The PDK used here is IHP SG13G2 with a modified .lib file: the timing, capacitance and power values were changed, while the .lef, .gds and wire RC files are unchanged. All results below are for the modified .lib, and differ from what the original PDK gives.

==> src/rtl/mems_mics_capture_ctrl_pkg.sv <==
// Shared definitions for the MEMS microphone capture controller:
// capture state encoding, default buffer address width and sample width.
package mems_mics_pkg;

  typedef enum logic [1:0] {
    IDLE = 2'd0,
    RUN  = 2'd1,
    DONE = 2'd2
  } cap_state_t;

  // Default byte-addressed capture buffer: 2^12 = 4096 samples.
  localparam int DEF_ADDR_W = 12;

  // Every microphone channel delivers 8-bit samples.
  localparam int SAMPLE_W = 8;

  // Largest number of microphone requesters the arbiter is sized for.
  localparam int MAX_CH = 8;

endpackage

==> src/rtl/mems_mics_capture_ctrl_if.sv <==
// Microphone handshake plus RAM port-2 write bus of the capture controller.
// master: the capture controller (grants samples, drives the RAM port).
// slave : the microphone front ends and the RAM.
interface mems_mics_capture_ctrl_if #(
  parameter int NUM_CH = 4,
  parameter int ADDR_W = mems_mics_pkg::DEF_ADDR_W
);
  import mems_mics_pkg::*;

  logic [NUM_CH-1:0]          mic_valid;
  logic [NUM_CH*SAMPLE_W-1:0] mic_data;
  logic [NUM_CH-1:0]          mic_ready;
  logic [ADDR_W-1:0]          ram_address2;
  logic                       ram_chipselect2;
  logic                       ram_write2;
  logic                       ram_clken2;
  logic [SAMPLE_W-1:0]        ram_writedata2;

  modport master (
    input  mic_valid,
    input  mic_data,
    output mic_ready,
    output ram_address2,
    output ram_chipselect2,
    output ram_write2,
    output ram_clken2,
    output ram_writedata2
  );

  modport slave (
    output mic_valid,
    output mic_data,
    input  mic_ready,
    input  ram_address2,
    input  ram_chipselect2,
    input  ram_write2,
    input  ram_clken2,
    input  ram_writedata2
  );

endinterface

==> src/rtl/mems_mics_capture_ctrl_rr_arbiter.sv <==
// Round-robin arbiter: one-hot grant to the first requesting channel found
// when searching upward (with wrap) from the channel after the last one
// accepted. The search pointer only moves when a grant is accepted.
module mems_mics_rr_arbiter #(
  parameter int NUM_CH = 4,
  parameter int IDX_W  = (NUM_CH > 1) ? $clog2(NUM_CH) : 1
) (
  input  logic              clk,
  input  logic              rst,
  input  logic [NUM_CH-1:0] req,
  input  logic              accept,
  output logic [NUM_CH-1:0] grant
);

  logic [IDX_W-1:0] ptr;
  logic [IDX_W-1:0] grant_idx;
  logic             found;
  int               idx;

  // Rotating priority search starting at ptr
  always_comb begin
    grant     = '0;
    grant_idx = '0;
    found     = 1'b0;
    idx       = 0;
    for (int i = 0; i < NUM_CH; i++) begin
      idx = int'(ptr) + i;
      if (idx >= NUM_CH) idx = idx - NUM_CH;
      if (!found && req[IDX_W'(idx)]) begin
        found                = 1'b1;
        grant[IDX_W'(idx)]   = 1'b1;
        grant_idx            = IDX_W'(idx);
      end
    end
  end

  // Move the search start just past the accepted channel
  always_ff @(posedge clk or posedge rst) begin
    if (rst) begin
      ptr <= '0;
    end else if (accept) begin
      ptr <= (grant_idx == IDX_W'(NUM_CH - 1)) ? '0 : grant_idx + IDX_W'(1);
    end
  end

endmodule

==> src/rtl/mems_mics_capture_ctrl.sv <==
// MEMS microphone capture controller: arbitrates NUM_CH 8-bit sample
// streams into a byte RAM through port 2, one sample per cycle, with
// half/full interrupt flags and a sticky overrun indicator.
// CONTINUOUS=1 wraps around the buffer; CONTINUOUS=0 stops (DONE) after
// the last address has been written.
// Optional build macro MEMS_MICS_OVERRUN_CNT_EN adds a saturating 16-bit
// overrun event counter output (overrun_cnt).
module mems_mics_capture_ctrl
  import mems_mics_pkg::*;
#(
  parameter int NUM_CH     = 4,
  parameter int ADDR_W     = DEF_ADDR_W,
  parameter int CONTINUOUS = 1
) (
  input  logic                     clk,
  input  logic                     reset,
  input  logic                     enable,
  mems_mics_capture_ctrl_if.master bus,
  output logic [ADDR_W-1:0]        wr_ptr,
  output logic                     irq_half,
  output logic                     irq_full,
  input  logic                     irq_ack,
  output logic                     overrun
`ifdef MEMS_MICS_OVERRUN_CNT_EN
  ,
  output logic [15:0]              overrun_cnt
`endif
);

  localparam logic [ADDR_W-1:0] LAST_ADDR = '1;
  localparam logic [ADDR_W-1:0] HALF_ADDR = LAST_ADDR >> 1;

  cap_state_t          state;
  logic                active;
  logic                start_run;
  logic [NUM_CH-1:0]   req;
  logic [NUM_CH-1:0]   grant;
  logic                xfer;
  logic                last_xfer;
  logic [SAMPLE_W-1:0] sel_data;

  logic                wr_en_r;
  logic                cs_r;
  logic                clken_r;
  logic [ADDR_W-1:0]   addr_r;
  logic [SAMPLE_W-1:0] wdata_r;

  logic                half_hit;
  logic                full_hit;

  logic [NUM_CH-1:0]   denied;
  logic [NUM_CH-1:0]   denied_prev;
  logic [NUM_CH-1:0]   ov_hit;
  logic                ov_event;

  // Grants are only offered while running and still enabled, so a falling
  // enable never starts a new transfer.
  assign active    = (state == RUN) && enable;
  assign start_run = (state == IDLE) && enable;
  assign req       = bus.mic_valid & {NUM_CH{active}};
  assign xfer      = |grant;
  assign last_xfer = xfer && (wr_ptr == LAST_ADDR);

  mems_mics_rr_arbiter #(
    .NUM_CH (NUM_CH)
  ) u_arb (
    .clk    (clk),
    .rst    (reset),
    .req    (req),
    .accept (xfer),
    .grant  (grant)
  );

  // Select the granted channel's sample
  always_comb begin
    sel_data = '0;
    for (int k = 0; k < NUM_CH; k++) begin
      if (grant[k]) sel_data = bus.mic_data[SAMPLE_W*k +: SAMPLE_W];
    end
  end

  assign bus.mic_ready       = grant;
  assign bus.ram_write2      = wr_en_r;
  assign bus.ram_chipselect2 = cs_r;
  assign bus.ram_clken2      = clken_r;
  assign bus.ram_address2    = addr_r;
  assign bus.ram_writedata2  = wdata_r;

  // Capture FSM with the registered RAM port-2 write stage and write pointer
  always_ff @(posedge clk or posedge reset) begin
    if (reset) begin
      state   <= IDLE;
      wr_ptr  <= '0;
      wr_en_r <= 1'b0;
      cs_r    <= 1'b0;
      clken_r <= 1'b0;
      addr_r  <= '0;
      wdata_r <= '0;
    end else begin
      clken_r <= 1'b1;
      wr_en_r <= xfer;
      cs_r    <= xfer;
      if (xfer) begin
        addr_r  <= wr_ptr;
        wdata_r <= sel_data;
        wr_ptr  <= wr_ptr + ADDR_W'(1);
      end
      case (state)
        IDLE: begin
          if (enable) begin
            state  <= RUN;
            wr_ptr <= '0;
          end
        end
        RUN: begin
          if (!enable) state <= IDLE;
          else if (last_xfer && (CONTINUOUS == 0)) state <= DONE;
        end
        DONE: begin
          if (!enable) state <= IDLE;
        end
        default: state <= IDLE;
      endcase
    end
  end

  // Flags set on the cycle the RAM write is presented; set beats an ack
  assign half_hit = wr_en_r && (addr_r == HALF_ADDR);
  assign full_hit = wr_en_r && (addr_r == LAST_ADDR);

  // Sticky half/full interrupt flags
  always_ff @(posedge clk or posedge reset) begin
    if (reset) begin
      irq_half <= 1'b0;
      irq_full <= 1'b0;
    end else begin
      if (half_hit)     irq_half <= 1'b1;
      else if (irq_ack) irq_half <= 1'b0;
      if (full_hit)     irq_full <= 1'b1;
      else if (irq_ack) irq_full <= 1'b0;
    end
  end

  // A channel is denied when it asks during an arbitration cycle and loses.
  // Two denials in a row form one overrun event; the streak then restarts.
  assign denied   = bus.mic_valid & ~grant & {NUM_CH{active}};
  assign ov_hit   = denied & denied_prev;
  assign ov_event = |ov_hit;

  // Per-channel denial streak tracking and sticky overrun flag
  always_ff @(posedge clk or posedge reset) begin
    if (reset) begin
      denied_prev <= '0;
      overrun     <= 1'b0;
    end else if (start_run) begin
      denied_prev <= '0;
      overrun     <= 1'b0;
    end else begin
      denied_prev <= denied & ~ov_hit;
      if (ov_event) overrun <= 1'b1;
    end
  end

`ifdef MEMS_MICS_OVERRUN_CNT_EN
  // Saturating count of overrun events since the last run start
  always_ff @(posedge clk or posedge reset) begin
    if (reset) begin
      overrun_cnt <= '0;
    end else if (start_run) begin
      overrun_cnt <= '0;
    end else if (ov_event && (overrun_cnt != 16'hFFFF)) begin
      overrun_cnt <= overrun_cnt + 16'd1;
    end
  end
`endif

endmodule

==> src/flat_wrapper.sv <==
// flat-port wrapper written by rule: the top's interface ports become plain ports
module mems_mics_capture_ctrl_flat import mems_mics_pkg::*;
#(
  parameter int NUM_CH     = 4,
  parameter int ADDR_W     = DEF_ADDR_W,
  parameter int CONTINUOUS = 1
)
  (clk, reset, enable, wr_ptr, irq_half, irq_full, irq_ack, overrun, bus_mic_valid, bus_mic_data, bus_mic_ready, bus_ram_address2, bus_ram_chipselect2, bus_ram_write2, bus_ram_clken2, bus_ram_writedata2);
  mems_mics_capture_ctrl_if #(.NUM_CH(NUM_CH), .ADDR_W(ADDR_W)) bus_i ();
  input  logic clk;
  input  logic reset;
  input  logic enable;
  output logic [ADDR_W-1:0] wr_ptr;
  output logic irq_half;
  output logic irq_full;
  input  logic irq_ack;
  output logic overrun;
  input wire logic [$bits(bus_i.mic_valid)-1:0] bus_mic_valid;
  input wire logic [$bits(bus_i.mic_data)-1:0] bus_mic_data;
  output wire logic [$bits(bus_i.mic_ready)-1:0] bus_mic_ready;
  output wire logic [$bits(bus_i.ram_address2)-1:0] bus_ram_address2;
  output wire logic [$bits(bus_i.ram_chipselect2)-1:0] bus_ram_chipselect2;
  output wire logic [$bits(bus_i.ram_write2)-1:0] bus_ram_write2;
  output wire logic [$bits(bus_i.ram_clken2)-1:0] bus_ram_clken2;
  output wire logic [$bits(bus_i.ram_writedata2)-1:0] bus_ram_writedata2;
  assign bus_i.mic_valid = bus_mic_valid;
  assign bus_i.mic_data = bus_mic_data;
  assign bus_mic_ready = bus_i.mic_ready;
  assign bus_ram_address2 = bus_i.ram_address2;
  assign bus_ram_chipselect2 = bus_i.ram_chipselect2;
  assign bus_ram_write2 = bus_i.ram_write2;
  assign bus_ram_clken2 = bus_i.ram_clken2;
  assign bus_ram_writedata2 = bus_i.ram_writedata2;
  mems_mics_capture_ctrl #(.NUM_CH(NUM_CH), .ADDR_W(ADDR_W), .CONTINUOUS(CONTINUOUS)) u_core (.clk(clk), .reset(reset), .enable(enable), .bus(bus_i), .wr_ptr(wr_ptr), .irq_half(irq_half), .irq_full(irq_full), .irq_ack(irq_ack), .overrun(overrun));
endmodule
==> config.mk <==
export PLATFORM = ihp-sg13g2
export DESIGN_NAME = mems_mics_capture_ctrl_flat
export DESIGN_NICKNAME = d
export VERILOG_FILES = /design/src/rtl/mems_mics_capture_ctrl_pkg.sv /design/src/rtl/mems_mics_capture_ctrl_if.sv /design/src/rtl/mems_mics_capture_ctrl_rr_arbiter.sv /design/src/rtl/mems_mics_capture_ctrl.sv /design/src/flat_wrapper.sv
export SDC_FILE = /design/constraint.sdc
export NUM_CORES = 1
export LEC_CHECK = 0
export ABC_CLOCK_PERIOD_IN_PS = 4000
export BUFFER_PORTS_ARGS = -buffer_cell sg13g2_buf_2
export CAP_MARGIN = 20
export CORE_MARGIN = 22
export CORE_UTILIZATION = 56
export CTS_BUF_LIST = sg13g2_buf_8
export DETAILED_ROUTE_END_ITERATION = 10
export LIB_FILES = /design/modified/sg13g2_stdcell_typ_1p20V_25C.lib
export PLACE_DENSITY = 0.88
export SETUP_SLACK_MARGIN = 0.5
export SLEW_MARGIN = 20
export SYNTH_ARGS = -nofsm -noshare
export SYNTH_HDL_FRONTEND = slang
export SYNTH_HIERARCHICAL = 1
export SYNTH_SLANG_ARGS = --single-unit
==> constraint.sdc <==
create_clock -name clk -period 4 [get_ports clk]
set_clock_uncertainty 0.1 [all_clocks]
set_input_delay 1.2 -clock clk [delete_from_list [all_inputs] [get_ports clk]]
set_output_delay 1.2 -clock clk [all_outputs]
set_load 0.03 [all_outputs]
==> ihp-sg13g2_excerpts/config.mk <==
# Some lines of ihp-sg13g2/config.mk
# A value set with ?= is a default, which the design's own settings replace.
export DONT_USE_CELLS += \
sg13g2_lgcp_1 \
sg13g2_sighold \
sg13g2_slgcp_1 \
sg13g2_dfrbp_2
export CORE_MARGIN ?= 17.5
export PLACE_DENSITY ?= 0.65
export MIN_ROUTING_LAYER    ?= Metal2
export MAX_ROUTING_LAYER    ?= Metal5
==> ihp-sg13g2_excerpts/tech.lef <==
# Some lines of ihp-sg13g2/lef/sg13g2_tech.lef
LAYER Metal1
  TYPE ROUTING ;
  DIRECTION HORIZONTAL ;
  PITCH 0.42 ;
  WIDTH 0.16 ;
END Metal1
LAYER Metal2
  TYPE ROUTING ;
  DIRECTION VERTICAL ;
  PITCH 0.48 ;
  WIDTH 0.20 ;
END Metal2
LAYER Metal3
  TYPE ROUTING ;
  DIRECTION HORIZONTAL ;
  PITCH 0.42 ;
  WIDTH 0.20 ;
END Metal3
LAYER Metal4
  TYPE ROUTING ;
  DIRECTION VERTICAL ;
  PITCH 0.48 ;
  WIDTH 0.20 ;
END Metal4
LAYER Metal5
  TYPE ROUTING ;
  DIRECTION HORIZONTAL ;
  PITCH 0.42 ;
  WIDTH 0.20 ;
END Metal5
# Some lines of ihp-sg13g2/lef/sg13g2_stdcell.lef
SITE CoreSite
  CLASS CORE ;
  SIZE 0.48 BY 3.78 ;
END CoreSite
==> ihp-sg13g2_excerpts/setRC.tcl <==
# Some lines of ihp-sg13g2/setRC.tcl
# kohm/um and pF/um, for estimates until the routed wires are extracted.
set_layer_rc -layer Metal2 -resistance 2.53519E-03 -capacitance 1.69121E-04
set_layer_rc -layer Metal3 -resistance 1.54329E-03 -capacitance 1.82832E-04
set_layer_rc -layer Metal4 -resistance 6.31424E-04 -capacitance 1.66454E-04
set_layer_rc -layer Metal5 -resistance 6.84051E-04 -capacitance 8.57431E-05
set_wire_rc -signal -resistance 2.07259E-03 -capacitance 1.73072E-04
set_wire_rc -clock -resistance 2.48603E-03 -capacitance 1.44812E-04
==> ihp-sg13g2_excerpts/modified/cells.lib <==
/* Modified .lib (not the original IHP SG13G2 values) */
/* Excerpt of the modified library that the flow read. It holds, for a selection of cell families,
   the type with the most instances after synthesis (run 1). It also covers part of the worst setup
   path after layout (run 1). Delay tables are given for some arcs of that path, cut to the rows and
   columns near its slews and loads. Further tables are examples, with their first few index points
   only. Other cells, attributes and tables are omitted. */
/* /design/modified/sg13g2_stdcell_typ_1p20V_25C.lib (modified) */
library (sg13g2_stdcell_typ_1p20V_25C) {
  delay_model : table_lookup;
  capacitive_load_unit (1,pf);
  leakage_power_unit : "1pW";
  time_unit : "1ns";
  voltage_unit : "1V";
  nom_voltage : 1.2;
  power_lut_template (POWER_7x7ds1) {
    variable_1 : input_transition_time;
    variable_2 : total_output_net_capacitance;
  }
  lu_table_template (TIMING_DELAY_7x7ds1) {
    variable_1 : input_net_transition;
    variable_2 : total_output_net_capacitance;
  }
  power_lut_template (passive_POWER_7x1ds1) {
    variable_1 : input_transition_time;
  }
  cell (sg13g2_a21oi_1) {
    area : 9.072;
    pin (Y) {
      direction : "output";
      function : "!((A1*A2)+B1)";
      timing () {
        related_pin : "A2";
        timing_sense : negative_unate;
        timing_type : combinational;
        cell_rise (TIMING_DELAY_7x7ds1) {
          index_1 ("0.0186, 0.0966");
          index_2 ("0.001, 0.0234");
          values ( \
            "0.0434069, 0.147296", \
            "0.0656684, 0.173513" \
          );
        }
      }
    }
    pin (A1) {
      direction : "input";
      capacitance : 0.00271253;
    }
    pin (A2) {
      direction : "input";
      capacitance : 0.00274454;
    }
    pin (B1) {
      direction : "input";
      capacitance : 0.00259046;
    }
  }
  cell (sg13g2_a221oi_1) {
    area : 14.5152;
    cell_leakage_power : 206.791;
    pin (Y) {
      direction : "output";
      function : "!((A1*A2)+(B1*B2)+C1)";
    }
    pin (A1) {
      direction : "input";
      capacitance : 0.0026699;
    }
    pin (A2) {
      direction : "input";
      capacitance : 0.00270222;
    }
    pin (B1) {
      direction : "input";
      capacitance : 0.00263208;
    }
    pin (B2) {
      direction : "input";
      capacitance : 0.00271853;
    }
    pin (C1) {
      direction : "input";
      capacitance : 0.00257031;
    }
  }
  cell (sg13g2_and2_1) {
    area : 9.072;
    cell_leakage_power : 111.464;
    pin (X) {
      direction : "output";
      function : "(A*B)";
      timing () {
        related_pin : "B";
        timing_sense : positive_unate;
        timing_type : combinational;
        cell_fall (TIMING_DELAY_7x7ds1) {
          index_1 ("0.0186, 0.0966");
          index_2 ("0.001, 0.0234");
          values ( \
            "0.0454692, 0.0872941", \
            "0.0720508, 0.114713" \
          );
        }
      }
    }
    pin (A) {
      direction : "input";
      capacitance : 0.00233916;
    }
    pin (B) {
      direction : "input";
      capacitance : 0.00233323;
    }
  }
  cell (sg13g2_buf_1) {
    area : 7.2576;
    cell_leakage_power : 167.682;
    pin (X) {
      direction : "output";
      function : "A";
    }
    pin (A) {
      direction : "input";
      capacitance : 0.00151647;
    }
  }
  cell (sg13g2_buf_2) {
    area : 9.072;
    pin (X) {
      direction : "output";
      function : "A";
      timing () {
        related_pin : "A";
        timing_sense : positive_unate;
        timing_type : combinational;
        cell_rise (TIMING_DELAY_7x7ds1) {
          index_1 ("0.0186, 0.0966");
          index_2 ("0.001, 0.0468, 0.078");
          values ( \
            "0.0577503, 0.129988, 0.175066", \
            "0.0963137, 0.169665, 0.214693" \
          );
        }
      }
    }
    pin (A) {
      direction : "input";
      capacitance : 0.0017549;
    }
  }
  cell (sg13g2_dfrbpq_1) {
    area : 48.9888;
    cell_leakage_power : 770.879;
    pin (Q) {
      direction : "output";
      function : "IQ";
      timing () {
        related_pin : "CLK";
        timing_sense : non_unate;
        timing_type : rising_edge;
        cell_rise (TIMING_DELAY_7x7ds1) {
          index_1 ("0.0186, 0.0966");
          index_2 ("0.001, 0.0234, 0.039");
          values ( \
            "0.153186, 0.217125, 0.259575", \
            "0.190005, 0.254508, 0.297071" \
          );
        }
      }
    }
    pin (CLK) {
      direction : "input";
      capacitance : 0.00196647;
      internal_power () {
        rise_power (passive_POWER_7x1ds1) {
          index_1 ("0.0186, 0.0966, 0.174");
          values ( \
            "0.0113782, 0.0109803, 0.0110075" \
          );
        }
      }
    }
    pin (D) {
      direction : "input";
      capacitance : 0.00100793;
    }
    pin (RESET_B) {
      direction : "input";
      capacitance : 0.00361153;
    }
    ff (IQ,IQN) {
      clear : "RESET_B'";
      clocked_on : "CLK";
      next_state : "D";
    }
  }
  cell (sg13g2_inv_1) {
    area : 5.4432;
    cell_leakage_power : 80.0141;
    pin (Y) {
      direction : "output";
      function : "!(A)";
      timing () {
        related_pin : "A";
        timing_sense : negative_unate;
        timing_type : combinational;
        cell_rise (TIMING_DELAY_7x7ds1) {
          index_1 ("0.0186, 0.0966, 0.174");
          index_2 ("0.001, 0.0234, 0.039");
          values ( \
            "0.013984, 0.0577299, 0.0871332", \
            "0.0270867, 0.0866177, 0.117193", \
            "0.0336323, 0.1095, 0.143641" \
          );
        }
      }
    }
    pin (A) {
      direction : "input";
      capacitance : 0.00246601;
    }
  }
  cell (sg13g2_mux2_1) {
    area : 18.144;
    cell_leakage_power : 236.485;
    pin (X) {
      direction : "output";
      function : "(!S*A0)+(S*A1)";
      timing () {
        related_pin : "A0";
        timing_sense : positive_unate;
        timing_type : combinational;
        cell_rise (TIMING_DELAY_7x7ds1) {
          index_1 ("0.0186, 0.0966, 0.174");
          index_2 ("0.001, 0.0234");
          values ( \
            "0.0668757, 0.126655", \
            "0.0969375, 0.156998", \
            "0.117394, 0.178211" \
          );
        }
      }
      internal_power () {
        related_pin : "S";
        rise_power (POWER_7x7ds1) {
          index_1 ("0.0186, 0.0966");
          index_2 ("0.001, 0.0234, 0.039");
          values ( \
            "0.0100752, 0.0104977, 0.0105282", \
            "0.00997383, 0.0103749, 0.0104397" \
          );
        }
      }
    }
    pin (A0) {
      direction : "input";
      capacitance : 0.00208541;
    }
    pin (A1) {
      direction : "input";
      capacitance : 0.00216346;
    }
    pin (S) {
      direction : "input";
      capacitance : 0.00378773;
    }
  }
  cell (sg13g2_nand2_1) {
    area : 7.2576;
    cell_leakage_power : 108.057;
    pin (Y) {
      direction : "output";
      function : "!(A*B)";
    }
    pin (A) {
      direction : "input";
      capacitance : 0.00253962;
    }
    pin (B) {
      direction : "input";
      capacitance : 0.00262075;
    }
  }
  cell (sg13g2_nand3_1) {
    area : 9.072;
    pin (Y) {
      direction : "output";
      function : "!(A*B*C)";
      timing () {
        related_pin : "C";
        timing_sense : negative_unate;
        timing_type : combinational;
        cell_fall (TIMING_DELAY_7x7ds1) {
          index_1 ("0.0186, 0.0966");
          index_2 ("0.001, 0.0234");
          values ( \
            "0.0611517, 0.205989", \
            "0.0886954, 0.239426" \
          );
        }
      }
    }
    pin (A) {
      direction : "input";
      capacitance : 0.0025342;
    }
    pin (B) {
      direction : "input";
      capacitance : 0.00264835;
    }
    pin (C) {
      direction : "input";
      capacitance : 0.00262167;
    }
  }
  cell (sg13g2_nor2_1) {
    area : 7.2576;
    cell_leakage_power : 64.6803;
    pin (Y) {
      direction : "output";
      function : "!(A+B)";
      timing () {
        related_pin : "A";
        timing_sense : negative_unate;
        timing_type : combinational;
        cell_rise (TIMING_DELAY_7x7ds1) {
          index_1 ("0.0186, 0.0966");
          index_2 ("0.001, 0.0234");
          values ( \
            "0.0352362, 0.14525", \
            "0.0551129, 0.171394" \
          );
        }
      }
    }
    pin (A) {
      direction : "input";
      capacitance : 0.00209807;
    }
    pin (B) {
      direction : "input";
      capacitance : 0.00201415;
    }
  }
  cell (sg13g2_o21ai_1) {
    area : 9.072;
    cell_leakage_power : 129.173;
    pin (Y) {
      direction : "output";
      function : "!((A1+A2)*B1)";
      timing () {
        related_pin : "A2";
        timing_sense : negative_unate;
        timing_type : combinational;
        cell_fall (TIMING_DELAY_7x7ds1) {
          index_1 ("0.0186, 0.0966");
          index_2 ("0.001, 0.0234, 0.039");
          values ( \
            "0.0247731, 0.084214, 0.124652", \
            "0.0394163, 0.106307, 0.147267" \
          );
        }
      }
      internal_power () {
        related_pin : "B1";
        rise_power (POWER_7x7ds1) {
          index_1 ("0.0186, 0.0966, 0.174");
          index_2 ("0.001, 0.0234, 0.039");
          values ( \
            "0.00208863, 0.002722, 0.0027126", \
            "0.00189948, 0.00243091, 0.00247898", \
            "0.00208235, 0.00225251, 0.00242068" \
          );
        }
      }
    }
    pin (A1) {
      direction : "input";
      capacitance : 0.00222522;
    }
    pin (A2) {
      direction : "input";
      capacitance : 0.0022048;
    }
    pin (B1) {
      direction : "input";
      capacitance : 0.00211836;
    }
  }
  cell (sg13g2_or3_1) {
    area : 12.7008;
    cell_leakage_power : 123.142;
    pin (X) {
      direction : "output";
      function : "(A+B+C)";
      timing () {
        related_pin : "A";
        timing_sense : positive_unate;
        timing_type : combinational;
        cell_rise (TIMING_DELAY_7x7ds1) {
          index_1 ("0.0186, 0.0966, 0.174");
          index_2 ("0.001, 0.0234, 0.039");
          values ( \
            "0.0677842, 0.138807, 0.184702", \
            "0.110714, 0.182151, 0.228004", \
            "0.139901, 0.212484, 0.258298" \
          );
        }
      }
    }
    pin (A) {
      direction : "input";
      capacitance : 0.00199756;
    }
    pin (B) {
      direction : "input";
      capacitance : 0.00194628;
    }
    pin (C) {
      direction : "input";
      capacitance : 0.00185037;
    }
  }
  cell (sg13g2_tiehi) {
    area : 7.2576;
    cell_leakage_power : 49.3562;
    pin (L_HI) {
      direction : "output";
      function : "1";
    }
  }
  cell (sg13g2_xnor2_1) {
    area : 14.5152;
    cell_leakage_power : 296.046;
    pin (Y) {
      direction : "output";
      function : "!(A^B)";
      timing () {
        related_pin : "A";
        timing_sense : non_unate;
        timing_type : combinational;
        cell_rise (TIMING_DELAY_7x7ds1) {
          index_1 ("0.0186, 0.0966, 0.174");
          index_2 ("0.001, 0.0234, 0.039");
          values ( \
            "0.0527642, 0.180823, 0.268057", \
            "0.0794797, 0.212026, 0.299613", \
            "0.0960758, 0.238976, 0.32732" \
          );
        }
      }
    }
    pin (A) {
      direction : "input";
      capacitance : 0.00416012;
    }
    pin (B) {
      direction : "input";
      capacitance : 0.00376535;
    }
  }
}
Results with the modified .lib:
## Word level (Yosys, flattened, before mapping)

Index checks and enable logic that the tools add are counted.

- Output and inout bits: 42
- Memories: 0
- Bits in latches: 0
- ROM bits: 0
- Word-level logic and storage cells: 123
- Register bits after elaboration: 45
- RAM bits: 0

- Bitwise logic cells: 10
- Equality and inequality tests: 7
- Reduce and logical (&&, ||, !) cells: 22
- Shifts and indexed selects: 0
- Div/mod/pow operators: 0
- $lt $le $gt $ge: 12
- Multiplexer cells: 52
- $mul: 0
- Add/subtract/negate cells: 9

Operator list:

| operator | number |
|---|---|
| 12-bit 2-to-1 mux | 3 |
| 8-bit 2-to-1 mux | 4 |
| 2-bit 2-to-1 mux | 11 |
| 4-bit AND | 5 |
| 1-bit 2-to-1 mux | 20 |
| 4-bit 2-to-1 mux | 5 |
| 2-bit by 4-bit less-than comparator with 1-bit output (second input constant) | 4 |
| 12-bit by 1-bit adder with 12-bit output (second input constant) | 1 |
| 12-bit by 11-bit == test with 1-bit output (second input constant) | 1 |
| 12-bit == test (second input constant) | 1 |
| 4-bit bitwise OR | 3 |
| 1-bit logical AND | 11 |
| 3-bit greater-or-equal comparator (second input constant) | 3 |
| 1-bit binary-select mux with 2-bit select | 4 |
| 1-bit demux with 2-bit select | 4 |
| 2-bit by 1-bit greater-or-equal comparator with 1-bit output (second input constant) | 4 |
| 4-bit NOT | 2 |
| 4-bit OR reduction | 2 |
| 2-bit by 1-bit subtractor with 2-bit output (second input constant) | 4 |
| 2-bit by 2-bit adder with 3-bit output (second input constant) | 2 |
| 2-bit nonzero test | 3 |
| 2-bit == test (second input constant) | 2 |
| 2-bit inequality test (second input constant) | 2 |
| 2-bit case mux with 2 select lines | 1 |
| 8 further kinds | 10 |

## Logic depth before layout (Yosys ltp)

Gate-level depths: netlist (run 1).

- Depth after elaboration: 23
- Mapped depth: 12
- Mapped depth without buffers: 11

## By module

Netlist (run 1), hierarchy kept.

Modules (own cells, without submodules):

| module | instances | cells each | area each (um^2) |
|---|---|---|---|
| mems_mics_capture_ctrl | 1 | 186 | 3581.6 |
| mems_mics_rr_arbiter | 1 | 36 | 420.9 |

## Worst setup path before layout (run 1)

No wires, ideal clock.

- Kind: input port to output port
- Start: input port enable
- End: output port bus_mic_ready[1]
- Setup slack: 1.081 ns
- Data required time: 2.700 ns
- Arrival time: 1.619 ns
- Stages on the path: 5
- Cells stage by stage: nand3_1 inv_1 o21ai_1 nand2_1 a21oi_1

- Word-level cells in the longest chain between the ends: 15
- Elaborated cells between the ends (all ways): 30

Ends and longest elaborated chain:

| element | RTL line | source |
|---|---|---|
| start: declaration | flat_wrapper.sv:12 | `input logic enable;` |
| 1-bit logical AND * | mems_mics_capture_ctrl.sv:58 | `assign active = (state == RUN) && enable;` |
| 4-bit AND * | mems_mics_capture_ctrl.sv:60 | `assign req = bus.mic_valid & {NUM_CH{active}};` |
| named net u_core.req[0] | mems_mics_capture_ctrl.sv:36 | `logic [NUM_CH-1:0] req;` |
| 1-bit binary-select mux with 2-bit select | mems_mics_capture_ctrl_rr_arbiter.sv:29 | `if (!found && req[IDX_W'(idx)]) begin` |
| 1-bit 2-to-1 mux (implied by the code) (2 in a row) | mems_mics_capture_ctrl_rr_arbiter.sv:29 |  |
| 1-bit 2-to-1 mux | mems_mics_capture_ctrl_rr_arbiter.sv:29 |  |
| 1-bit logical NOT | mems_mics_capture_ctrl_rr_arbiter.sv:29 |  |
| 1-bit logical AND | mems_mics_capture_ctrl_rr_arbiter.sv:29 |  |
| 1-bit 2-to-1 mux | mems_mics_capture_ctrl_rr_arbiter.sv:29 |  |
| 1-bit logical NOT | mems_mics_capture_ctrl_rr_arbiter.sv:29 |  |
| 1-bit logical AND | mems_mics_capture_ctrl_rr_arbiter.sv:29 |  |
| 1-bit 2-to-1 mux | mems_mics_capture_ctrl_rr_arbiter.sv:29 |  |
| 1-bit logical NOT | mems_mics_capture_ctrl_rr_arbiter.sv:29 |  |
| 1-bit logical AND | mems_mics_capture_ctrl_rr_arbiter.sv:29 |  |
| 4-bit 2-to-1 mux * | mems_mics_capture_ctrl_rr_arbiter.sv:29 |  |
| end: declaration | flat_wrapper.sv:20 | `output wire logic [$bits(bus_i.mic_ready)-1:0] bus_mic_ready;` |

The timed path passes the listed nets; every way through them passes the cells marked *. The select of a mux whose other input is x is not followed.

## Worst setup path after layout (run 1)

- Start: input port enable
- End: output port bus_mic_ready[0]

The elaborated chain is that of the path after synthesis.

## Use of the excerpt's cells after synthesis (run 1)

Cells by type:

| cell type | number | area (um^2) |
|---|---|---|
| dfrbpq_1 | 44 | 2155.5 |
| o21ai_1 | 26 | 235.9 |
| nand2_1 | 19 | 137.9 |
| nor2_1 | 13 | 94.3 |
| mux2_1 | 11 | 199.6 |
| inv_1 | 10 | 54.4 |
| a221oi_1 | 9 | 130.6 |
| buf_1 | 9 | 65.3 |
| a21oi_1 | 6 | 54.4 |
| nand3_1 | 6 | 54.4 |
| xnor2_1 | 5 | 72.6 |
| or3_1 | 5 | 63.5 |
| and2_1 | 3 | 27.2 |
| tiehi | 1 | 7.3 |
| types not in the excerpt (18) | 55 | 649.5 |
| total | 222 | 4002.5 |

## Worst setup path after layout (run 1), arc by arc

Loads are pin plus wire capacitance. Wire resistance can move a delay away from a plain table lookup.

- Kind: input port to output port
- Input arrival: 1.2000 ns

Arcs:

| cell type | arc | edges | wire delay to the input (ns) | input slew (ns) | load capacitance (pF) | arc delay (ns) | output arrival (ns) |
|---|---|---|---|---|---|---|---|
| buf_2 | A -> X | rise -> rise | 0.0000 | 0.0000 | 0.0187 | 0.0764 | 1.2764 |
| nand3_1 | C -> Y | rise -> fall | 0.0001 | 0.0489 | 0.0091 | 0.1248 | 1.4014 |
| inv_1 | A -> Y | fall -> rise | 0.0001 | 0.1097 | 0.0146 | 0.0659 | 1.4674 |
| nand2b_1 | B -> Y | rise -> fall | 0.0002 | 0.0557 | 0.0081 | 0.0862 | 1.5538 |
| a21oi_1 | A2 -> Y | fall -> rise | 0.0000 | 0.0657 | 0.0034 | 0.0681 | 1.6219 |
| o21ai_1 | A2 -> Y | rise -> fall | 0.0000 | 0.0455 | 0.0034 | 0.0363 | 1.6582 |
| and2_1 | B -> X | fall -> fall | 0.0000 | 0.0280 | 0.0195 | 0.0831 | 1.7414 |
| buf_2 | A -> X | fall -> fall | 0.0003 | 0.0513 | 0.0325 | 0.1222 | 1.8638 |

- Arrival time: 1.8642 ns
- Data required time: 2.7000 ns
- Setup slack: 0.8358 ns

Results with the modified .lib:
==> impl_results.rst, run 1 <==
.. list-table::
   :header-rows: 1

   * - Metric
     - Value
   * - Root buffer selected by CTS
     - buf_8
   * - Launching element type of the critical path
     - primary input
   * - Die width
     - 128.5 um
   * - Flip-flop and latch count after synthesis
     - 44
   * - Number of antenna violations at the first check in global routing
     - 0
   * - Cell area after synthesis
     - ~4000 sq um
   * - Number of buffers added by the clock tree synthesis step
     - 9
   * - Distinct cells, synth
     - 32
   * - Commonest cells in the synthesized netlist
     - dfrbpq_1, o21ai_1, nand2_1, nor2_1, nand2b_1
   * - Hold Buf Count CTS
     - 0
   * - DRT Wirelength
     - between 8 and 9 mm
   * - Dominant cell by count in the synthesized netlist
     - dfrbpq_1
   * - Share of post-route cells with drive strength above 1
     - between 30% and 40%
   * - DRT Pass-1 Iters
     - 4
   * - Worst path most repeated cell
     - buf_2
   * - Die boundary height
     - between 100 and 150 um
   * - Maximum operating frequency
     - roughly 320 MHz
   * - GPL Wtd Cong
     - 0.5105
   * - DR vias/cell
     - about 6
   * - Number of H-tree branching levels
     - 3
   * - Post-DR wirelength/cell
     - around 27 um
   * - Part of the Yosys area used for sequential elements
     - a little over half
   * - Warnings, synthesis
     - 5
   * - Number of max-cap violations
     - 0
   * - Global router's overall resource usage
     - around 7.4%
   * - Number of sinks driven by the clock tree
     - between 40 and 50
   * - Leakage component of the power
     - 174.5 nW
   * - Number of nets in the final layout
     - ~350
   * - Max rail drop VDD
     - 0.0008396 V
   * - Inserted Diodes
     - 0
   * - Critical path class
     - primary input to output pin
   * - Tap cells
     - 0
   * - DRC errors left
     - 0
   * - Vias
     - roughly 1900
   * - Post-synth top area cell
     - dfrbpq_1
   * - Final number of hold-violating endpoints
     - 0
   * - Row count
     - 22
   * - Maximum fanout count along the critical path
     - 6
   * - Dominant synthesized flop cell
     - dfrbpq_1
   * - Critical Path Sink Type
     - output pin
   * - Area of the core
     - 6985 sq um
   * - Number of port buffers
     - 79
   * - Status
     - completed
   * - Initial Util
     - 57.30%
   * - Clock buffer depth
     - 2
   * - Leading cell types by total area after synthesis
     - dfrbpq_1, o21ai_1, mux2_1
   * - Count of nets left with antenna violations after detail routing
     - 0
   * - Tightest slew margin relative to the limit
     - 83.85%
   * - Via count of the first global-routing pass
     - roughly 1900
   * - Area Growth Syn to Fin
     - 21.80%
   * - Detailed placer's ending HPWL
     - slightly below 7 mm
   * - Pins over their fanout limit
     - 0
   * - Total Die Area
     - ~17000 sq um
   * - Total congestion overflow
     - 0
   * - Count of pins on the block boundary
     - about 80
   * - Register clock-pin slew on the reported worst setup and hold paths
     - approximately 30 ps
   * - Clock tree from TritonCTS
     - built
   * - Mean instance size in the synthesized netlist
     - about 18 sq um
   * - Slew at the pin closest to its max-slew limit
     - between 400 and 500 ps
   * - Path class of the lowest-slack min-delay path
     - register to register
   * - Required time of the critical path
     - about 2700 ps
   * - Crit-path cells
     - buf_2 -> nand3_1 -> inv_1 -> nand2b_1 -> a21oi_1 -> o21ai_1 -> and2_1 -> buf_2
   * - RSZ-0062 raised after global routing
     - no
   * - Layout Utilization
     - between 60 and 70%
   * - Top-area cell type share of the netlist area
     - 53.85%
   * - Pins over their slew limit
     - 0
   * - Time the final worst path needs with I/O delays and setup
     - 3164 ps
   * - Number of failing setup endpoints in the final timing report
     - 0
   * - Cell area power density
     - 224.1 nW/um^2
   * - Stage delay of the slowest cell on the critical path
     - ~120 ps
   * - Resize count post-CTS
     - 0
   * - Period Utilization, post-route
     - around four fifths
   * - Critical Path AT
     - about 1900 ps
   * - Number of instances in the synthesized netlist
     - 222
   * - Number of buffers added for setup after CTS
     - 0
   * - Starting DRC count in detailed routing
     - 108
   * - Setup TNS
     - 0 ps
   * - Global-route wire length before repair
     - roughly 13 mm
   * - Pin count of the biggest net entering global routing
     - 15
   * - Clk Latency, worst-skew pair
     - between 150 and 200 ps
   * - Cell with the biggest individual delay on the critical path
     - nand3_1
-- metal layers --
metal / global-route usage (%) / vias to the layer above / share of wire [%] / wire, um
Metal1: - / 997 / - / -
Metal2: 21.35 / 887 / 59 / 5011
Metal3: 9.837 / 30 / 40 / 3378
Metal4: 0 / 0 / 1.7 / 147
Metal5: 0 / - / 0 / 0
-- state kept, by name (all words and copies together) (netlist names) --
register,flops
u_core/bus.ram_writedata2,8
u_core/bus.ram_address2,12
u_core/u_arb/ptr,2
u_core/irq_full,1
u_core/state,1
u_core/wr_ptr,12
u_core/bus.ram_clken2,1
u_core/bus.ram_chipselect2,1
u_core/denied_prev,4
u_core/irq_half,1
u_core/overrun,1
-- area by class of cell --
type	instances	area [sq um]
timing repair buffer	91	803.8
clock buffer	9	212.3
multi-input combinational	152	1595
fill	326	2110
sequential	44	2156
clock inverter	4	21.77
inverter	11	65.32
tie	3	21.77
-- metrics by stage --
step	hold WS (ps)	power [mW]	std cells	cell area, sq um	setup WS (ps)
6_report	141.6	1.093	314	4875	835.8
3_3_place_gp	129.8	0.8388	301	4641	878.7
2_1_floorplan	113.3	0.7871	223	4010	1081
3_5_place_dp	130.4	0.8432	301	4641	843.4
5_1_grt	150.4	1.129	314	4875	753.7
4_1_cts	140.8	1.098	314	4875	843.2
-- placed cells by master (no fill, tap or decap), types with 2 or more instances in the layout --
| cell | instances |
|---|---|
| nand2b_1 | 12 |
| tielo | 2 |
| a21oi_2 | 4 |
| dfrbpq_1 | 44 |
| inv_1 | 14 |
| nand2_1 | 19 |
| or3_1 | 5 |
| nand4_1 | 7 |
| nand3_1 | 6 |
| buf_8 | 9 |
| buf_1 | 12 |
| a221oi_1 | 9 |
| nor3_1 | 10 |
| xnor2_1 | 5 |
| nor2_1 | 13 |
| mux2_1 | 11 |
| a21o_1 | 4 |
| a22oi_1 | 2 |
| and2_1 | 3 |
| buf_2 | 79 |
| nor2b_1 | 4 |
| o21ai_1 | 26 |
| a21oi_1 | 6 |
-- report_power, final --
group	total [mW]	internal (mW)	switching [mW]
registers	0.689	0.666	0.0225
clock network	0.253	0.168	0.0850
logic	0.150	0.0638	0.0866
total	1.09	0.898	0.194
-- worst max-delay path, delay by kind of cell --
kind	cells	cell delay, ps
and+or+nand+nor	3	290
buffers and inverters	3	270
AOI/OAI and AO/OA	2	110
-- path summary, 6_finish.rpt --
kind	start	endpoint	slack, ps	depth (start not counted)
min in group asynchronous	reset	u_core/u_arb/ptr[0]	1140	2
worst min-delay path	u_core/denied_prev[3]	u_core/denied_prev[3]	140	1
worst max-delay path	enable	bus_mic_ready[0]	840	8
worst max register to register	u_core/state[0]	u_core/wr_ptr[11]	2250	12
max in group asynchronous	reset	u_core/irq_full	2140	4
worst min register to register	u_core/denied_prev[3]	u_core/denied_prev[3]	140	1
-- cell families after synthesis --
family / after synthesis / synth area share, %
other: 2 / 0.3627
AO/OA/AOI/OAI: 51 / 13.78
flip-flops: 44 / 53.85
multiplexers: 11 / 4.986
AND/OR/NAND/NOR: 84 / 18.90
buffers and inverters: 24 / 5.938
XOR/XNOR: 6 / 2.176
Power figures use the tool's default switching activity.
==> inputs of run 2 (changes only) <==
- ABC_CLOCK_PERIOD_IN_PS: 4000 -> 3300
- CORE_UTILIZATION: 56 -> 52
- PLACE_DENSITY: 0.88 -> 0.83
- clock period: 4 -> 3.3 ns (I/O delays scaled with it)
Results with the modified .lib:
==> run 2 against run 1 <==
Total power up 21%. First-iteration DRC count up 37%. Via count up 1.6%. Critical endpoint unchanged.
==> impl_results.rst, run 2 (same netlist as run 1, synthesis figures left out) <==
.. list-table::
   :header-rows: 1

   * - Metric
     - Value
   * - Number of filler cells placed in the layout
     - 366
   * - Max rail drop VDD
     - roughly 0.006 V
   * - Inserted Diodes
     - 0
   * - Pins over their slew limit
     - 0
   * - Area of the core
     - approximately 7600 sq um
   * - DRT Wirelength
     - 8.558 mm
   * - Number of buffers added by the clock tree synthesis step
     - 9
   * - Via count of the first global-routing pass
     - around 1900
   * - Finished layout cell area
     - 4910 sq um
   * - Share of power burned in registers
     - 63.3%
   * - Pin count of the biggest net entering global routing
     - 15
   * - Pins over their fanout limit
     - 0
   * - Initial Util
     - between 50 and 60%
   * - Launching element type of the critical path
     - primary input
   * - Period Utilization, post-route
     - ~83%
   * - Maximum fanout count along the critical path
     - 6
   * - Row count
     - 23
   * - Total Die Area
     - 17350 sq um
   * - Crit-path cells
     - buf_2 -> nand3_1 -> inv_1 -> nand2b_1 -> a21oi_1 -> o21ai_1 -> and2_1 -> buf_2
   * - Post-DR wirelength/cell
     - between 20 and 30 um
   * - Number of antenna violations at the first check in global routing
     - 0
   * - Worst path most repeated cell
     - buf_2
   * - Placement Setup Slack
     - ~540 ps
   * - Starting DRC count in detailed routing
     - roughly 150
   * - Root buffer selected by CTS
     - buf_8
   * - Vias
     - about 2000
   * - Final number of hold-violating endpoints
     - 0
   * - Clk Latency, worst-skew pair
     - 160 ps
   * - Global routing Metal3 resource utilization
     - slightly below 9%
   * - Leakage component of the power
     - just over 200 nW
   * - Register clock-pin slew on the reported worst setup and hold paths
     - 30 ps
   * - Clock group share of total power
     - 23.1%
   * - Net switching fraction of the power
     - about 17%
   * - Critical Path AT
     - around 1700 ps
   * - Switch Pwr
     - between 0.2 and 0.25 mW
   * - Stage delay of the slowest cell on the critical path
     - 120 ps
   * - Hold Buf Count CTS
     - 0
   * - Number of sinks driven by the clock tree
     - 44
   * - Tightest slew margin relative to the limit
     - about nine tenths
   * - Internal power of the cells
     - about 1.1 mW
   * - Detailed placer's ending HPWL
     - between 6 and 7 mm
   * - Commonest cells after routing, fill and taps aside
     - buf_2, dfrbpq_1, o21ai_1
   * - Cell area power density
     - 268.9 nW/um^2
   * - Time the final worst path needs with I/O delays and setup
     - between 2000 and 3000 ps
   * - DRT Pass-1 Iters
     - 4
   * - Metal4 usage
     - 0.3229%
   * - Status
     - completed
   * - Number of max-cap violations
     - 0
   * - Number of port buffers
     - 79
   * - Area Growth Syn to Fin
     - 22.67%
   * - DRC errors left
     - 0
   * - Path class of the lowest-slack min-delay path
     - register to register
   * - Area after DPL
     - 4656 sq um
   * - Required time of the critical path
     - approximately 2200 ps
   * - Count of pins on the block boundary
     - 82
   * - Die width
     - about 130 um
   * - DR vias/cell
     - ~6
   * - Critical path class
     - primary input to output pin
   * - Clock buffer depth
     - 2
   * - Tap cells
     - 0
   * - Cell with the biggest individual delay on the critical path
     - nand3_1
   * - Most frequent standard cell in the layout excluding fill and tap cells
     - buf_2
   * - Most crowded layer after global routing
     - Metal2
   * - Metal2 routing resource usage after global routing
     - around a fifth
   * - Setup TNS
     - 0 ps
   * - Combinational share of power
     - between 10% and 20%
   * - RSZ-0062 raised after global routing
     - no
   * - Share of post-route cells with drive strength above 1
     - between 30 and 40%
   * - Global-route wire length before repair
     - about 13 mm
   * - Number of failing setup endpoints in the final timing report
     - 0
   * - Critical Path Sink Type
     - output pin
   * - Slew at the pin closest to its max-slew limit
     - ~280 ps
   * - Maximum operating frequency
     - around 360 MHz
   * - Number of H-tree branching levels
     - 3
   * - GPL Wtd Cong
     - roughly 0.53
   * - Total congestion overflow
     - 0
   * - Die boundary height
     - 131.7 um
   * - Clock tree from TritonCTS
     - built
   * - PnR worst setup slack
     - about 550 ps
   * - Count of nets left with antenna violations after detail routing
     - 0
   * - Global router's overall resource usage
     - 6.909%
   * - Number of nets in the final layout
     - around 360
run 2: changes by cell type in the layout (fill, tap and decap cells not counted), sizes merged:
cell,previous run,this run
buf,100,104
run 2: power by group through the flow:
stage | clock, mW | combinational [mW] | sequential [mW]
after global placement | 0 | 0.175 | 0.841
final | 0.304 | 0.180 | 0.836
after floorplan | 0 | 0.0767 | 0.877
after CTS | 0.310 | 0.179 | 0.838
after global routing | 0.328 | 0.195 | 0.843
after detailed placement | 0 | 0.179 | 0.843
run 2: path summary, 6_finish.rpt:
kind / from / endpoint / slack (ps) / depth (start not counted)
setup reg to reg: u_core/state[0] / u_core/bus.ram_address2[3] / 1550 / 11
max in group asynchronous: reset / u_core/wr_ptr[1] / 1720 / 4
hold / removal: u_core/denied_prev[0] / u_core/denied_prev[0] / 140 / 1
setup / recovery: enable / bus_mic_ready[0] / 550 / 8
hold reg to reg: u_core/denied_prev[0] / u_core/denied_prev[0] / 140 / 1
min in group asynchronous: reset / u_core/u_arb/ptr[1] / 930 / 2
run 2: critical path: cells and delay by family:
kind	cells	cell delay [ps]
AOI/OAI and AO/OA	2	100
buffers and inverters	3	270
and+or+nand+nor	3	290
run 2: what timing repair did:
item | CTS | global route
setup buffers | 0 | 2
resized for setup | 0 | 1
setup endpoints to repair | 0 | 2
hold endpoints to repair | 0 | 0
run 2: through the flow:
stage	std cells	util, %	total power [mW]	hold WS (ps)
2_1_floorplan	223	-	0.9541	113.3
3_3_place_gp	303	61.30	1.016	129.6
3_5_place_dp	303	61.30	1.022	125.7
4_1_cts	316	64.38	1.327	136.2
5_1_grt	318	64.64	1.367	151.8
6_report	318	64.64	1.320	136.3
run 2: cell type report:
type                            instances  area, sq um  share of cell area [%]
Tie cell                                3        21.77                  0.4435
Timing Repair Buffer                   95        832.8                   16.96
Sequential cell                        44         2156                   43.90
Multi-Input combinational cell        152         1600                   32.59
Clock buffer                            9        212.3                   4.324
Clock inverter                          4        21.77                  0.4435
Inverter                               11        65.32                   1.330
run 2: layer usage:
layer | vias to the layer above | routed length (um)
Metal1 | 1004 | -
Metal2 | 887 | 4972
Metal3 | 51 | 3183
Metal4 | 3 | 378
Metal5 | - | 24
==> inputs of run 3 (changes only) <==
- ABC_CLOCK_PERIOD_IN_PS: 3300 -> 2300
- CORE_UTILIZATION: 52 -> 47
- PLACE_DENSITY: 0.83 -> 0.79
- clock period: 3.3 -> 2.3 ns (I/O delays scaled with it)
Results with the modified .lib:
==> run 3 against run 2 <==
Sequential power up 44%. Sequential share of layout area down 7.5 points. Critical path depth grew 13. Total power rose by 51%. Worst setup slack got worse by 440 ps.
==> impl_results.rst, run 3 (same netlist as run 1, synthesis figures left out) <==
.. list-table::
   :header-rows: 1

   * - Metric
     - Value
   * - Most crowded layer after global routing
     - Metal2
   * - Combinational share of power
     - between 10% and 20%
   * - DRC errors left
     - 0
   * - Total Die Area
     - 18570 sq um
   * - Most frequent standard cell in the layout excluding fill and tap cells
     - buf_2
   * - Placement Setup Slack
     - between 100 and 150 ps
   * - Status
     - completed
   * - Crit path buffers/inverters
     - 17
   * - Clock buffer depth
     - 2
   * - Critical Path AT
     - ~2100 ps
   * - Cell family with most CP delay
     - buffers and inverters
   * - Detailed placer's ending HPWL
     - roughly 7 mm
   * - Global router's overall resource usage
     - between 7 and 8%
   * - Stage delay of the slowest cell on the critical path
     - approximately 90 ps
   * - Area Growth Syn to Fin
     - 48.05%
   * - Register clock-pin slew on the reported worst setup and hold paths
     - around 30 ps
   * - Internal power of the cells
     - 1.627 mW
   * - Maximum operating frequency
     - roughly 460 MHz
   * - Area of the core
     - 8361 sq um
   * - GPL Wtd Cong
     - between 0.4 and 0.5
   * - Number of failing setup endpoints in the final timing report
     - 0
   * - Vias
     - roughly 2400
   * - Cell with the biggest individual delay on the critical path
     - nand3_1
   * - PnR worst setup slack
     - 112.1 ps
   * - Post-DR wirelength/cell
     - approximately 29 um
   * - Starting DRC count in detailed routing
     - around 180
   * - Finished layout cell area
     - between 5000 and 6000 sq um
   * - Net switching fraction of the power
     - between 10% and 20%
   * - Number of sinks driven by the clock tree
     - 44
   * - Number of port buffers
     - slightly below 80
   * - Period Utilization, post-route
     - between 90 and 100%
   * - Number of nets in the final layout
     - 419
   * - Critical path class
     - primary input to register
   * - Cell area power density
     - between 300 and 400 nW/um^2
   * - Maximum fanout count along the critical path
     - 2
   * - Worst path most repeated cell
     - buf_1
   * - Pin count of the biggest net entering global routing
     - 15
   * - Switch Pwr
     - 0.3716 mW
   * - Metal2 routing resource usage after global routing
     - a little under a quarter
   * - Initial Util
     - 47.87%
   * - Global-route wire length before repair
     - 15.34 mm
   * - Commonest cells after routing, fill and taps aside
     - buf_2, buf_1, dfrbpq_1
   * - Time the final worst path needs with I/O delays and setup
     - about 2200 ps
   * - Setup TNS
     - 0 ps
   * - Clk Latency, worst-skew pair
     - ~160 ps
   * - Clock tree from TritonCTS
     - built
   * - RSZ-0062 raised after global routing
     - yes
   * - Number of antenna violations at the first check in global routing
     - 0
   * - Inserted Diodes
     - 0
   * - Die width
     - ~140 um
   * - DRT Wirelength
     - 11.09 mm
   * - Die boundary height
     - ~140 um
   * - Crit-path cells
     - buf_8 -> nand3_1 -> buf_1 -> buf_1 -> buf_1 -> buf_1 -> buf_1 -> buf_2 -> buf_1 -> buf_1 -> buf_1 -> buf_1 -> buf_1 -> buf_1 -> buf_1 -> buf_1 -> buf_1 -> buf_2 -> nor2_2 -> a22oi_1 -> a21oi_1
   * - Row count
     - 24
   * - Via count of the first global-routing pass
     - between 2000 and 2500
   * - Final number of hold-violating endpoints
     - 0
   * - Metal4 usage
     - less than 1%
   * - Number of filler cells placed in the layout
     - 335
   * - Global routing Metal3 resource utilization
     - 8.788%
   * - Launching element type of the critical path
     - primary input
   * - Tap cells
     - 0
   * - Count of nets left with antenna violations after detail routing
     - 0
   * - Hold Buf Count CTS
     - 0
   * - Number of max-cap violations
     - 0
   * - Share of post-route cells with drive strength above 1
     - a little under two fifths
   * - Tightest slew margin relative to the limit
     - between 80% and 90%
   * - Critical Path Sink Type
     - register
   * - Leakage component of the power
     - approximately 230 nW
   * - DRT Pass-1 Iters
     - 4
   * - Area after DPL
     - 4674 sq um
   * - Root buffer selected by CTS
     - buf_8
   * - Slew at the pin closest to its max-slew limit
     - 311.5 ps
   * - Count of pins on the block boundary
     - between 80 and 90
   * - Pins over their fanout limit
     - 0
   * - Pins over their slew limit
     - 0
   * - Required time of the critical path
     - 2240 ps
   * - Number of buffers added by the clock tree synthesis step
     - 9
   * - DR vias/cell
     - ~6.2
   * - Path class of the lowest-slack min-delay path
     - register to register
   * - Total congestion overflow
     - 0
   * - Share of power burned in registers
     - between 60% and 70%
   * - Max rail drop VDD
     - between 0.002 and 0.0025 V
   * - Clock group share of total power
     - 22.4%
   * - Number of H-tree branching levels
     - 3
==> run 3: cell types whose count changed in the layout (fill, tap and decap cells not counted), moves of 8 or more <==
cell     previous run  this run
nand2_2             0        11
buf_16              0         8
buf_2              79        87
buf_8               9        18
nand2_1            19         8
buf_1              16        54
==> run 3: final timing paths <==
kind	startpoint	end	slack, ps	cells after the start
worst max-delay path	bus_mic_valid[2]	u_core/overrun	110	21
min in group asynchronous	reset	u_core/u_arb/ptr[0]	630	2
max in group asynchronous	reset	u_core/bus.ram_writedata2[4]	960	4
worst max register to register	u_core/state[0]	u_core/overrun	480	20
worst min register to register	u_core/denied_prev[3]	u_core/denied_prev[3]	140	1
worst min-delay path	u_core/denied_prev[3]	u_core/denied_prev[3]	140	1
==> run 3: repair_timing <==
item / CTS / global route
setup endpoints to repair: 26 / 39
setup buffers: 51 / 13
gates cloned: 0 / 0
resized for setup: 38 / 39
pin swaps: 12 / 19
==> run 3: per-stage QoR <==
step	power, mW	cells	hold slack, ps	utilization (%)
6_report	1.999	381	135.6	70.88
3_3_place_gp	1.462	304	125.4	55.90
3_5_place_dp	1.468	304	130.0	55.90
2_1_floorplan	1.370	223	113.3	-
5_1_grt	2.060	381	154.0	70.88
4_1_cts	1.952	368	136.7	66.25
==> run 3: layout make-up <==
type	instances	area [sq um]	share of cell area, %
sequential	44	2156	36.37
clock buffer	9	212.3	3.582
timing repair buffer	158	1756	29.64
inverter	11	70.76	1.194
clock inverter	4	21.77	0.3674
multi-input combinational	152	1687	28.48
tie	3	21.77	0.3674
==> run 3: metal layers <==
metal	share of wire [%]	wire, um	vias up
Metal2	56	6230	1080
Metal4	11	1195	0
Metal1	-	-	1133
Metal3	33	3662	155
Metal5	0	0	-
==> run 3: power by group through the flow <==
stage	clock, mW	combinational [mW]	sequential, mW
2_1_floorplan	0	0.111	1.26
3_3_place_gp	0	0.255	1.21
3_5_place_dp	0	0.258	1.21
4_1_cts	0.448	0.301	1.20
5_1_grt	0.478	0.370	1.21
6_report	0.447	0.348	1.20
